[config.mk]
export PLATFORM = ihp-sg13g2
export DESIGN_NAME = julia_render_ctrl
export DESIGN_NICKNAME = d
export VERILOG_FILES = /design/src/rtl/julia_pkg.sv /design/src/rtl/julia_render_ctrl_btn_debounce.sv /design/src/rtl/julia_render_ctrl.sv
export SDC_FILE = /design/constraint.sdc
export NUM_CORES = 1
export LEC_CHECK = 0
export BUFFER_PORTS_ARGS = -buffer_cell sg13g2_buf_2
export CORE_MARGIN = 20
export CORE_UTILIZATION = 33
export CTS_CLUSTER_DIAMETER = 50
export DETAILED_ROUTE_END_ITERATION = 10
export SYNTH_ARGS = -nofsm -noshare
export SYNTH_HDL_FRONTEND = slang
export SYNTH_HIERARCHICAL = 1
export SYNTH_SLANG_ARGS = --single-unit
export TNS_END_PERCENT = 100
[constraint.sdc]
create_clock -name clk -period 1.8 [get_ports clk]
set_clock_uncertainty 0.05 [all_clocks]
set_input_delay 0.27 -clock clk [delete_from_list [all_inputs] [get_ports clk]]
set_output_delay 0.27 -clock clk [all_outputs]
set_load 0.005 [all_outputs]
[src/rtl/julia_pkg.sv]
// Shared types and constants for the Julia render controller:
// Q4.12 coordinate type, FSM states and the c-parameter preset table.
package julia_pkg;

  localparam int unsigned COORD_W_DEF = 16;
  localparam int unsigned ADDR_W      = 16;

  typedef logic signed [15:0] q4_12_t;

  localparam q4_12_t STEP0_DEF = 16'sh0033;

  typedef enum logic [1:0] {
    ST_IDLE  = 2'd0,
    ST_INIT  = 2'd1,
    ST_ISSUE = 2'd2,
    ST_DRAIN = 2'd3
  } state_t;

  typedef struct packed {
    q4_12_t re;
    q4_12_t im;
  } cplx_t;

  // Presets rounded to nearest Q4.12 value.
  function automatic cplx_t c_table(input logic [1:0] idx);
    cplx_t c;
    case (idx)
      2'd0:    begin c.re = 16'shF333; c.im = 16'sh027F; end // (-0.8,     0.156)
      2'd1:    begin c.re = 16'sh048F; c.im = 16'sh0029; end // ( 0.285,   0.01)
      2'd2:    begin c.re = 16'shF99A; c.im = 16'sh099A; end // (-0.4,     0.6)
      default: begin c.re = 16'shF4C6; c.im = 16'shF9DA; end // (-0.70176,-0.3842)
    endcase
    return c;
  endfunction

endpackage

[src/rtl/julia_render_ctrl_btn_debounce.sv]
// Single-button debouncer: two-flop synchroniser, then the clean level follows
// the synchronised input once it has stayed different for DEB_CYC cycles.
module btn_debounce #(
  parameter int unsigned DEB_CYC = 1000000
) (
  input  logic clk,
  input  logic rst,
  input  logic i_btn,
  output logic o_level
);

  localparam int unsigned     CW       = (DEB_CYC > 1) ? $clog2(DEB_CYC) : 1;
  localparam logic [CW-1:0]   CNT_LAST = CW'(DEB_CYC - 1);

  logic [1:0]    sync_q;
  logic [CW-1:0] cnt_q, cnt_d;
  logic          level_q, level_d;

  always_comb begin
    cnt_d   = cnt_q;
    level_d = level_q;
    if (sync_q[1] == level_q) begin
      cnt_d = '0;
    end else if (cnt_q == CNT_LAST) begin
      level_d = sync_q[1];
      cnt_d   = '0;
    end else begin
      cnt_d = cnt_q + CW'(1);
    end
  end

  always_ff @(posedge clk or negedge rst) begin
    if (!rst) begin
      sync_q  <= '0;
      cnt_q   <= '0;
      level_q <= 1'b0;
    end else begin
      sync_q  <= {sync_q[0], i_btn};
      cnt_q   <= cnt_d;
      level_q <= level_d;
    end
  end

  assign o_level = level_q;

endmodule

[src/rtl/julia_render_ctrl.sv]
// Julia render sequencer: buttons -> pending view parameters; on a v_sync rising
// edge with pending changes, commits them and issues one job per buffer pixel.
module julia_render_ctrl
  import julia_pkg::*;
#(
  parameter int unsigned         FB_W     = 320,
  parameter int unsigned         FB_H     = 180,
  parameter int unsigned         COORD_W  = COORD_W_DEF,
  parameter logic [COORD_W-1:0]  STEP0    = COORD_W'(STEP0_DEF),
  parameter int unsigned         ZOOM_MAX = 7,
  parameter int unsigned         DEB_CYC  = 1000000
) (
  input  logic               clk,
  input  logic               rst,
  input  logic [2:0]         i_btn,
  input  logic               i_v_sync,
  output logic               o_job_valid,
  input  logic               i_job_ready,
  output logic [COORD_W-1:0] o_job_re,
  output logic [COORD_W-1:0] o_job_im,
  output logic [ADDR_W-1:0]  o_job_addr,
  input  logic               i_engine_idle,
  output logic [COORD_W-1:0] o_c_re,
  output logic [COORD_W-1:0] o_c_im,
  output logic [2:0]         o_zoom,
  output logic               o_busy,
  output logic               o_frame_done
);

  localparam int unsigned          XW     = (FB_W > 1) ? $clog2(FB_W) : 1;
  localparam int unsigned          YW     = (FB_H > 1) ? $clog2(FB_H) : 1;
  localparam logic [XW-1:0]        X_LAST = XW'(FB_W - 1);
  localparam logic [YW-1:0]        Y_LAST = YW'(FB_H - 1);
  localparam logic [2:0]           ZMAX   = 3'(ZOOM_MAX);
  localparam logic [COORD_W-1:0]   HALF_W = COORD_W'(FB_W / 2);
  localparam logic [COORD_W-1:0]   HALF_H = COORD_W'(FB_H / 2);

  logic [2:0] btn_lvl;

  for (genvar g = 0; g < 3; g++) begin : g_deb
    btn_debounce #(.DEB_CYC(DEB_CYC)) u_deb (
      .clk     (clk),
      .rst     (rst),
      .i_btn   (i_btn[g]),
      .o_level (btn_lvl[g])
    );
  end

  state_t               state_q, state_d;
  logic [2:0]           btn_prev_q;
  logic                 vs_prev_q;
  logic [1:0]           pend_preset_q, pend_preset_d;
  logic [2:0]           pend_zoom_q, pend_zoom_d;
  logic                 dirty_q, dirty_d;
  logic [COORD_W-1:0]   c_re_q, c_re_d, c_im_q, c_im_d;
  logic [2:0]           zoom_q, zoom_d;
  logic [COORD_W-1:0]   step_q, step_d, re0_q, re0_d;
  logic [COORD_W-1:0]   re_q, re_d, im_q, im_d;
  logic [XW-1:0]        x_q, x_d;
  logic [YW-1:0]        y_q, y_d;
  logic [ADDR_W-1:0]    addr_q, addr_d;
  logic                 valid_q, valid_d, busy_q, busy_d, done_q, done_d;

  logic [2:0]           btn_ev;
  logic                 vs_edge, accept;
  logic [COORD_W-1:0]   step_init;
  cplx_t                c_sel;

  always_comb begin
    btn_ev    = btn_lvl & ~btn_prev_q;
    vs_edge   = i_v_sync & ~vs_prev_q;
    accept    = valid_q & i_job_ready;
    step_init = STEP0 >> pend_zoom_q;
    c_sel     = c_table(pend_preset_q);

    state_d       = state_q;
    pend_preset_d = pend_preset_q;
    pend_zoom_d   = pend_zoom_q;
    dirty_d       = dirty_q;
    c_re_d        = c_re_q;
    c_im_d        = c_im_q;
    zoom_d        = zoom_q;
    step_d        = step_q;
    re0_d         = re0_q;
    re_d          = re_q;
    im_d          = im_q;
    x_d           = x_q;
    y_d           = y_q;
    addr_d        = addr_q;
    valid_d       = valid_q;
    busy_d        = busy_q;
    done_d        = 1'b0;

    if (btn_ev[0]) pend_preset_d = pend_preset_q + 2'd1;
    // Simultaneous zoom-in and zoom-out cancel out.
    if (btn_ev[1] && !btn_ev[2] && pend_zoom_q != ZMAX) pend_zoom_d = pend_zoom_q + 3'd1;
    if (btn_ev[2] && !btn_ev[1] && pend_zoom_q != 3'd0) pend_zoom_d = pend_zoom_q - 3'd1;

    case (state_q)
      ST_IDLE: begin
        if (vs_edge && dirty_q) state_d = ST_INIT;
      end
      ST_INIT: begin
        c_re_d  = COORD_W'(c_sel.re);
        c_im_d  = COORD_W'(c_sel.im);
        zoom_d  = pend_zoom_q;
        step_d  = step_init;
        re0_d   = '0 - COORD_W'(step_init * HALF_W);
        re_d    = '0 - COORD_W'(step_init * HALF_W);
        im_d    = COORD_W'(step_init * HALF_H);
        x_d     = '0;
        y_d     = '0;
        addr_d  = '0;
        dirty_d = 1'b0;
        busy_d  = 1'b1;
        valid_d = 1'b1;
        state_d = ST_ISSUE;
      end
      ST_ISSUE: begin
        if (accept) begin
          addr_d = addr_q + ADDR_W'(1);
          if (x_q == X_LAST) begin
            x_d  = '0;
            re_d = re0_q;
            if (y_q == Y_LAST) begin
              valid_d = 1'b0;
              state_d = ST_DRAIN;
            end else begin
              y_d  = y_q + YW'(1);
              im_d = im_q - step_q;
            end
          end else begin
            x_d  = x_q + XW'(1);
            re_d = re_q + step_q;
          end
        end
      end
      ST_DRAIN: begin
        if (i_engine_idle) begin
          done_d  = 1'b1;
          busy_d  = 1'b0;
          state_d = ST_IDLE;
        end
      end
      default: state_d = ST_IDLE;
    endcase

    // A press during INIT still counts as a change for the next frame.
    if (|btn_ev) dirty_d = 1'b1;
  end

  always_ff @(posedge clk or negedge rst) begin
    if (!rst) begin
      state_q       <= ST_IDLE;
      btn_prev_q    <= '0;
      vs_prev_q     <= 1'b0;
      pend_preset_q <= '0;
      pend_zoom_q   <= '0;
      dirty_q       <= 1'b1;
      c_re_q        <= '0;
      c_im_q        <= '0;
      zoom_q        <= '0;
      step_q        <= '0;
      re0_q         <= '0;
      re_q          <= '0;
      im_q          <= '0;
      x_q           <= '0;
      y_q           <= '0;
      addr_q        <= '0;
      valid_q       <= 1'b0;
      busy_q        <= 1'b0;
      done_q        <= 1'b0;
    end else begin
      state_q       <= state_d;
      btn_prev_q    <= btn_lvl;
      vs_prev_q     <= i_v_sync;
      pend_preset_q <= pend_preset_d;
      pend_zoom_q   <= pend_zoom_d;
      dirty_q       <= dirty_d;
      c_re_q        <= c_re_d;
      c_im_q        <= c_im_d;
      zoom_q        <= zoom_d;
      step_q        <= step_d;
      re0_q         <= re0_d;
      re_q          <= re_d;
      im_q          <= im_d;
      x_q           <= x_d;
      y_q           <= y_d;
      addr_q        <= addr_d;
      valid_q       <= valid_d;
      busy_q        <= busy_d;
      done_q        <= done_d;
    end
  end

  assign o_job_valid  = valid_q;
  assign o_job_re     = re_q;
  assign o_job_im     = im_q;
  assign o_job_addr   = addr_q;
  assign o_c_re       = c_re_q;
  assign o_c_im       = c_im_q;
  assign o_zoom       = zoom_q;
  assign o_busy       = busy_q;
  assign o_frame_done = done_q;

endmodule
==> impl_metrics.ini, run 1 <==
[floorplanning]
core_sq_mm = 0.0508
start_util = 0.338
die_x_um = 268
rows = 59
ios = 94
chipHeight_um = 268
tap_cells = 0
die-area_sq_mm = 0.0719

[layout]
n_fill_cell = 3152
num-nets-final = 1224
ff_latch_area_sq_mm = 0.00872
multiInputGateArea_sq_mm = 0.00744
final_common_cell = dfrbpq_1
fin_cells = 1228
n_antenna_cell = 0
area_growth_pct = 14.7
drive_above_1_share = 0.131
layout_common_cells = dfrbpq_1, nor2_1, buf_2, buf_1, o21ai_1

[power_and_ir_drop]
combPwrFrac = 0.034
p_sw_uw = 1560
p_per_area_mw_per_mm2 = 500
clkPwrFrac = 0.399
vdd_ir_drop_max_mv = 6.48
p_leak_uw = 2.05
power_uw = 9860
switching_share = 0.158
seqPwrFrac = 0.567
p_int_uw = 8310

[job]
cap_violations = 0

[critical_path]
worstSetupStartpointType = flop
required_ps = 1990
critPathArrivalTime_ps = 1860
critPathMaxFanout = 7
crit_type = reg2reg
reg2regPathDepth = 9
worst_setup_path_end_kind = flop

[placement]
io_buffers = 92
hpwlAfterDp_um = 25000
dp_slack_ps = 95.0
gp_congestion = 0.490
dpl.cell_count = 1157

[clocking]
htreeDepth = 5
clk_latency_ps = 370
cts_tree = built
clockBufferDepth = 3
clk_pin_slew_ps = 30
cts_sinks = 178
cts-buffers-inserted = 49
cts.root.buffer_cell = buf_8

[routing]
wl_um = 33100
dr_wl_metal4_um = 770
wire_per_inst_um = 26.9
post-route-drc-count = 0
first_pass_iters = 5
drtIter0Drc = 417
wirelength_metal2_um = 17800
avgViaCountPerCell = 6.51
wl_metal3_um = 14500
antenna_left = 0
vias = 7996

[global_routing]
antenna_found_initial = 0
grt_first_pass_wirelength_um = 52400
overflow = 0
grt_max_degree = 17
grt_pass1_vias = 7867
grt_usage = 0.0597

[timing]
max_slew_margin = 0.854
fin_crit_ps = 1670
max_freq_mhz = 598
period_share = 0.928
finalHoldViolCount = 0
setup_ws_ps = 129
drv_fanout = 1
rsz0062_at_grt = no
slew_viol_final = 0
tightest_slew_ps = 366
setup_viol = 0
finalSetupTns_ps = 0

[logic_synthesis]
synth.avg_cell_area_sq_um = 16.4
synth_simple_gate_area_frac = 0.253
synth_compound_area_frac = 0.102
ys_ff_latch = 178
synth_xor_area_frac = 0.0642
ys_seq_area_frac = 0.507
synthCells = 1049
synthesis.area_sq_mm = 0.0172
syn-num-nets = 1057
synth_comb_area_leader = simple AND/OR/NAND/NOR gates
yosysWarnings = 6
muxShareOfSynthArea = 0.0128
synth.distinct_cells = 34

[min_path]
min_path_type = in2reg
hold_depth = 2

[outcome]
status = complete, but fails checks
violations = max-fanout violations
-- final cells by class --
cell class,instances,area share
Clock buffer,49,0.0763
Clock inverter,14,0.00386
Inverter,56,0.0155
Multi-Input combinational cell,737,0.377
Sequential cell,178,0.442
Tie cell,1,0.000368
Timing Repair Buffer,193,0.0844
-- power groups by stage --
stage                     Clock, uW  Combinational [uW]  Sequential (uW)
after floorplan                   0                 159             5620
after global placement            0                 327             5630
after detailed placement          0                 333             5640
after CTS                      3990                 342             5590
after global routing           4160                 378             5600
final                          3940                 335             5590
-- metrics by stage --
stage	instance area, sq um	utilization	hold slack [ps]
after global placement	18000	0.354	135
after floorplan	17200	-	134
after CTS	19700	0.387	60.5
final	19700	0.388	63.6
after global routing	19700	0.388	57.9
after detailed placement	18000	0.354	134
-- worst paths after layout --
path / start / to / slack, ps
max: step_q[0]$_DFFE_PN0P_ / o_job_im[12]$_DFFE_PN0P_ / 130
min: i_engine_idle / o_frame_done$_DFF_PN0_ / 60
max reg2reg: step_q[0]$_DFFE_PN0P_ / o_job_im[12]$_DFFE_PN0P_ / 130
min reg2reg: g_deb[1].u_deb/sync_q[0]$_DFF_PN0_ / g_deb[1].u_deb/sync_q[1]$_DFF_PN0_ / 140
max in group asynchronous: rst / o_job_addr[12]$_DFFE_PN0P_ / 1060
min in group asynchronous: rst / g_deb[1].u_deb/cnt_q[9]$_DFF_PN0_ / 80
-- per-layer routing --
metal | part of all wire | GRT usage
Metal2 | 0.54 | 0.151
Metal3 | 0.44 | 0.0934
Metal4 | 0.023 | 0.000477
Metal5 | 0 | 0
-- worst max-delay path, stage by stage (launching register included) --
cell      delay [ps]
dfrbpq_1         190
buf_1            150
nor2b_1          210
o21ai_1          150
nand3_1           80
a21oi_1          150
nor3_2           170
buf_1            180
nand4_1          130
nand3_1           80
-- state kept, by name (all words and copies together) (netlist names), 6 cells and up --
name and count:
g_deb.u_deb/cnt_q 60, o_job_addr 16, o_job_im 16, o_job_re 16
o_c_re 10, x_q 9, re0_q 8, y_q 8
g_deb.u_deb/sync_q 6, step_q 6
-- Yosys cell counts (all sizes together) --
cell type    n  area share
nor4        32       0.020
nand2       82       0.035
nor2       106       0.045
nor3        33       0.019
nand3       69       0.036
a21oi       40       0.021
inv         56       0.018
dfrbpq     178        0.51
and4        12       0.010
and2        22       0.012
xor2        27       0.023
nor2b       18      0.0095
nand4       28       0.018
a22oi       13      0.0082
nand2b      28       0.015
and3        13      0.0096
a21o        14       0.010
or4          7      0.0059
mux2        12       0.013
or3          8      0.0061
o21ai       84       0.044
nand3b      13      0.0096
xnor2       49       0.041
a221oi      21       0.018
buf         77       0.042
or2          6      0.0032
tielo        1     0.00042
-- kinds of logic after synthesis --
| family | after synthesis |
|---|---|
| buffers and inverters | 133 |
| AOI/OAI and AO/OA | 172 |
| DFF | 178 |
| other | 1 |
| xor gates and xnor gates | 76 |
| and+or+nand+nor | 477 |
| muxes | 12 |
-- timing repair --
item,in CTS,in global routing
hold buffers,4,0
setup buffers,0,4
hold endpoints to repair,4,0
setup endpoints to repair,0,9
gates resized for setup,0,3
Note: power is estimated with default switching activity, not from simulation.
==> inputs of run 2 (changes only) <==
--- a/config.mk
+++ b/config.mk
@@ -5,6 +5,7 @@
 export SDC_FILE = /design/constraint.sdc
 export NUM_CORES = 1
 export LEC_CHECK = 0
+export ABC_AREA = 1
 export BUFFER_PORTS_ARGS = -buffer_cell sg13g2_buf_2
 export CORE_MARGIN = 20
 export CORE_UTILIZATION = 33
==> run 2 against run 1 <==
The flow finishes with violations (max-fanout violations, negative setup slack). Flip-flop and latch count stayed put. Total power is 29% higher. Design area is 4.1% lower. Count of clock-buffer cells in the layout is 1 higher. Die area is 7.4% lower. Combinational power grew to 6.9 times the previous value. Worst setup slack worse by 200 ps. Largest power group unchanged.
==> impl_metrics.ini, run 2 <==
[routing]
drtIter0Drc = 341
antenna_left = 0
avgViaCountPerCell = 5.82
vias = 7276
wire_per_inst_um = 23.3
first_pass_iters = 5
wl_um = 29200
post-route-drc-count = 0

[min_path]
min_path_type = in2reg
hold_depth = 3

[placement]
hpwlAfterDp_um = 22200
io_buffers = 92
dp_slack_ps = -21.3
gp_congestion = 0.462

[logic_synthesis]
synth.avg_cell_area_sq_um = 15.6
yosysTopAreaCell = dfrbpq_1
synth_most_common_cell = dfrbpq_1
ys_ff_latch = 178
synth_top_area_frac = 0.556
synth.distinct_cells = 32
synthesis.area_sq_mm = 0.0157
synthTopCellsByArea = dfrbpq_1, nor2_1, inv_1
synthCells = 1003
ys_seq_area_frac = 0.556
yosysWarnings = 6
syn-num-nets = 1011
synthTopCellsByCount = dfrbpq_1, nor2_1, inv_1
ys.flop_type = dfrbpq_1

[layout]
area_growth_pct = 20.5
n_fill_cell = 2828
layout_common_cells = dfrbpq_1, inv_1, nor2_1, buf_1, buf_2
drive_above_1_share = 0.178
final_common_cell = dfrbpq_1
largest_register_ffs = 60
largest_register = g_deb.u_deb/cnt_q
num-nets-final = 1245
n_antenna_cell = 0

[timing]
rsz0062_at_grt = yes
slew_viol_final = 0
finalHoldViolCount = 0
period_share = 1.04
fin_crit_ps = 1870
max_slew_margin = 0.872
tightest_slew_ps = 322
holdWs_ps = 51.4
max_freq_mhz = 535
setup_viol = 6
drv_fanout = 1
setup_ws_ps = -69.0

[global_routing]
grt_pass1_vias = 7330
grt_usage = 0.0582
grt_max_degree = 17
antenna_found_initial = 0
grt_first_pass_wirelength_um = 46500
overflow = 0

[clocking]
cts_sinks = 178
htreeDepth = 5
clk_pin_slew_ps = 30
cts.root.buffer_cell = buf_8
cts_tree = built
clockBufferDepth = 3
cts-buffers-inserted = 49
clk_latency_ps = 370

[floorplanning]
rows = 56
ios = 94
die-area_sq_mm = 0.0666
tap_cells = 0
die_x_um = 258
core_sq_mm = 0.0460
start_util = 0.341
chipHeight_um = 258

[job]
cap_violations = 0

[outcome]
status = complete, but fails checks
violations = max-fanout violations, negative setup slack

[critical_path]
worst_setup_path_end_kind = flop
crit_type = reg2reg
reg2regPathDepth = 16
worstSetupStartpointType = flop
critPathArrivalTime_ps = 2070
required_ps = 2000
critPathMaxFanout = 4

[power_and_ir_drop]
p_per_area_mw_per_mm2 = 671
vdd_ir_drop_max_mv = 17.5
p_leak_uw = 1.80
run 2: cell types whose count changed after synthesis, moves of 25 or more:
| cell | before | now |
|---|---|---|
| inv_1 | 56 | 141 |
| nor2_1 | 106 | 156 |
| nand2b_1 | 28 | 3 |
| xnor2_1 | 49 | 11 |
| nor3_1 | 29 | 84 |
| nand3_1 | 69 | 33 |
run 2: worst max-delay path, stage by stage (launching register included):
cell and delay, ps:
dfrbpq_2 200, buf_1 80, xnor2_1 110, nand2_2 40, o21ai_1 90, nand2_2 50, o21ai_1 80, nand2_2 50
nand3_1 90, nand3_1 80, nand3_1 130, nor4_2 160, nand4_1 190, nor3_2 140, nand2b_2 80, nor2_1 90
nor2_2 40
run 2: area by class of cell:
| class | count | area (sq um) | area share |
|---|---|---|---|
| timing repair buffer | 227 | 1900 | 0.101 |
| sequential | 178 | 8730 | 0.462 |
| multi-input combinational | 639 | 5910 | 0.313 |
| inverter | 141 | 767 | 0.0406 |
| clock inverter | 14 | 76.2 | 0.00403 |
| clock buffer | 50 | 1510 | 0.0799 |
| tie | 1 | 7.26 | 0.000384 |
run 2: path summary, 6_finish.rpt:
check / start / to / slack (ps)
max in group asynchronous: rst / g_deb[2].u_deb/cnt_q[14]$_DFF_PN0_ / 1000
min in group asynchronous: rst / g_deb[2].u_deb/sync_q[0]$_DFF_PN0_ / 220
setup reg to reg: step_q[1]$_DFFE_PN0P_ / o_job_im[15]$_DFFE_PN0P_ / -70
setup / recovery: step_q[1]$_DFFE_PN0P_ / o_job_im[15]$_DFFE_PN0P_ / -70
hold reg to reg: g_deb[2].u_deb/sync_q[0]$_DFF_PN0_ / g_deb[2].u_deb/sync_q[1]$_DFF_PN0_ / 140
hold / removal: i_engine_idle / o_frame_done$_DFF_PN0_ / 50
run 2: timing repair:
action                                  CTS  global route
setup buffers                             4            15
gates resized for setup                   1            17
hold buffers                              4             0
pin swaps                                 3            16
endpoints found under the hold margin     4             0
endpoints found under the setup margin    3            22
run 2: cell families after synthesis:
| group | share of synthesized area |
|---|---|
| AND/OR/NAND/NOR | 0.265 |
| buffers and inverters | 0.0698 |
| AO/OA/AOI/OAI | 0.0826 |
| XOR/XNOR | 0.0222 |
| multiplexers | 0.00462 |
| flip-flops | 0.556 |
| other | 0.000462 |
run 2: metal layers:
layer   global-route usage  vias to the layer above  wire length [um]
Metal3              0.0920                      146             12500
Metal4             0.00157                        2               822
Metal2               0.145                     3254             15900
Metal1                   -                     3874                 -
Metal5                   0                        -                 4
run 2: power by group:
part	total [uW]	switching (uW)	internal, uW
combinational	2320	1370	946
sequential	6440	309	6130
clock	3930	1260	2660
run 2: per-stage QoR:
stage / util / cell area (sq um) / power, uW / instances / TNS, ps
5_1_grt: 0.411 / 18900 / 13300 / 1250 / -1710
2_1_floorplan: - / 15700 / 7720 / 1003 / 0
4_1_cts: 0.407 / 18700 / 12700 / 1236 / 0
6_report: 0.411 / 18900 / 12700 / 1250 / -169
3_3_place_gp: 0.371 / 17100 / 8690 / 1164 / 0
3_5_place_dp: 0.371 / 17100 / 8730 / 1164 / -56.1
==> inputs of run 3 (changes only) <==
--- a/config.mk
+++ b/config.mk
@@ -8,9 +8,10 @@
 export ABC_AREA = 1
 export BUFFER_PORTS_ARGS = -buffer_cell sg13g2_buf_2
 export CORE_MARGIN = 20
-export CORE_UTILIZATION = 33
+export CORE_UTILIZATION = 45
 export CTS_CLUSTER_DIAMETER = 50
 export DETAILED_ROUTE_END_ITERATION = 10
+export PLACE_DENSITY = 0.73
 export SYNTH_ARGS = -nofsm -noshare
 export SYNTH_HDL_FRONTEND = slang
 export SYNTH_HIERARCHICAL = 1
==> run 3 against run 2 <==
The run still ends with max-fanout violations, negative setup slack unresolved. Clock power about the same. Non-clock buffer count is 10 lower. Wire length decreased by 3.2%. Global-route usage up 1.4 points. Hold slack got worse by 1.4 ps. Utilization up 15 points. Critical path depth unchanged. First-iteration DRC count decreased by 4.4%. Highest routed layer is now Metal4. Critical path type unchanged.
==> impl_metrics.ini, run 3 (synthesized netlist as in run 2, its figures left out) <==
[outcome]
status = complete, but fails checks
violations = max-fanout violations, negative setup slack

[power_and_ir_drop]
combPwrFrac = 0.181
p_int_uw = 9740
seqPwrFrac = 0.508
switching_share = 0.230
vdd_ir_drop_max_mv = 8.68
p_leak_uw = 1.05
p_per_area_mw_per_mm2 = 672
clkPwrFrac = 0.311
p_sw_uw = 2910

[layout]
drive_above_1_share = 0.180
layout_common_cells = dfrbpq_1, inv_1, nor2_1, buf_1, buf_2
multiInputGateArea_sq_mm = 0.00590
largest_register_ffs = 60
largest_register = g_deb.u_deb/cnt_q
area_growth_pct = 19.9
num-nets-final = 1235
n_fill_cell = 1833
n_antenna_cell = 0
ff_latch_area_sq_mm = 0.00873
final_common_cell = dfrbpq_1
final_util = 0.557

[clocking]
cts_tree = built
clk_pin_slew_ps = 30
clk_latency_ps = 370
cts.root.buffer_cell = buf_8
cts_sinks = 178
htreeDepth = 5
cts-buffers-inserted = 49
clockBufferDepth = 3

[timing]
max_freq_mhz = 549
fin_crit_ps = 1820
tightest_slew_ps = 330
setup_viol = 1
drv_fanout = 1
finalHoldViolCount = 0
rsz0062_at_grt = yes
slew_viol_final = 0
max_slew_margin = 0.868
holdWs_ps = 50.0
setup_ws_ps = -21.7
period_share = 1.01

[job]
cap_violations = 0

[placement]
gp_congestion = 0.497
hpwlAfterDp_um = 21200
io_buffers = 92

[floorplanning]
die_x_um = 227
rows = 48
start_util = 0.464
tap_cells = 0
core_sq_mm = 0.0338
die-area_sq_mm = 0.0514
ios = 94
chipHeight_um = 227

[critical_path]
crit_type = reg2reg
critPathMaxFanout = 4
ff2ff_setup_slack_ps = -20
worstSetupStartpointType = flop
setup.worst_path.start = step_q[0]$_DFFE_PN0P_
required_ps = 2010
worst_setup_path_end_kind = flop
critPathArrivalTime_ps = 2030
timing.rr.start = step_q[0]$_DFFE_PN0P_

[routing]
avgViaCountPerCell = 5.88
antenna_left = 0
first_pass_iters = 5
wire_per_inst_um = 22.8
drtIter0Drc = 326
vias = 7281
post-route-drc-count = 0
wl_um = 28200

[global_routing]
grt_first_pass_wirelength_um = 44800
grt_max_degree = 17
grt_usage = 0.0726
grt_pass1_vias = 7303
overflow = 0
antenna_found_initial = 0

[min_path]
min_path_type = in2reg
hp-start = i_engine_idle
## run 3: cell count changes in the layout (fill, tap and decap cells not counted), sizes merged
cell / before / now
buf: 273 / 262
## run 3: what timing repair did
item,in CTS,in global routing
setup buffers,1,23
setup endpoints to repair,1,26
resized for setup,1,17
cloned,0,0
pin swaps,1,23
hold endpoints to repair,4,0
hold buffers,4,0
## run 3: final cells by class
class,instances,area share
flip-flops and latches,178,0.464
multi-input cells,639,0.314
repair buffers,217,0.0970
clock buffers,49,0.0799
inverters,141,0.0409
clock inverters,14,0.00405
tie cells,1,0.000386
## run 3: worst max-delay path, stage by stage, from the launching register on
cell and delay [ps]:
dfrbpq_2 200, buf_8 80, nand2_2 60, nand2_2 40
o21ai_1 90, nand2_2 50, o21ai_1 80, nand2_2 50
nand3_1 90, nand3_1 80, nand3_1 120, nor4_2 160
nand4_1 210, nor3_2 150, nand2b_2 80, nor2_1 90
nor2_2 50
## run 3: metal layers
metal / share of wire / GRT usage / wire length [um]
Metal2: 0.56 / 0.189 / 15700
Metal3: 0.41 / 0.109 / 11600
Metal4: 0.031 / 0.00120 / 882
Metal5: 0 / 0 / 0
## run 3: worst paths after layout
check | endpoint | cells after the start
max reg2reg | o_job_im[15]$_DFFE_PN0P_ | 16
max in group asynchronous | o_job_addr[3]$_DFFE_PN0P_ | 4
min | state_q[0]$_DFFE_PN0P_ | 3
min reg2reg | g_deb[1].u_deb/sync_q[1]$_DFF_PN0_ | 0
min in group asynchronous | g_deb[1].u_deb/cnt_q[7]$_DFF_PN0_ | 2
max | o_job_im[15]$_DFFE_PN0P_ | 16
## run 3: power groups by stage
| stage | logic (uW) | clock network [uW] | registers [uW] |
|---|---|---|---|
| floorplan | 1300 | 0 | 6420 |
| global placement | 2180 | 0 | 6450 |
| detailed placement | 2210 | 0 | 6470 |
| CTS | 2240 | 3970 | 6420 |
| global route | 2560 | 4140 | 6480 |
| finish | 2280 | 3930 | 6430 |
## run 3: stage by stage
stage | power (uW) | instance area [sq um] | setup TNS (ps) | instances | worst slack, ps
global placement | 8630 | 16900 | 0 | 1148 | 20.0
detailed placement | 8680 | 16900 | -3.25 | 1148 | -3.25
CTS | 12600 | 18600 | 0 | 1216 | 3.11
floorplan | 7720 | 15700 | 0 | 1003 | 0.529
finish | 12600 | 18800 | -21.7 | 1239 | -21.7
global route | 13200 | 18800 | -1440 | 1239 | -181
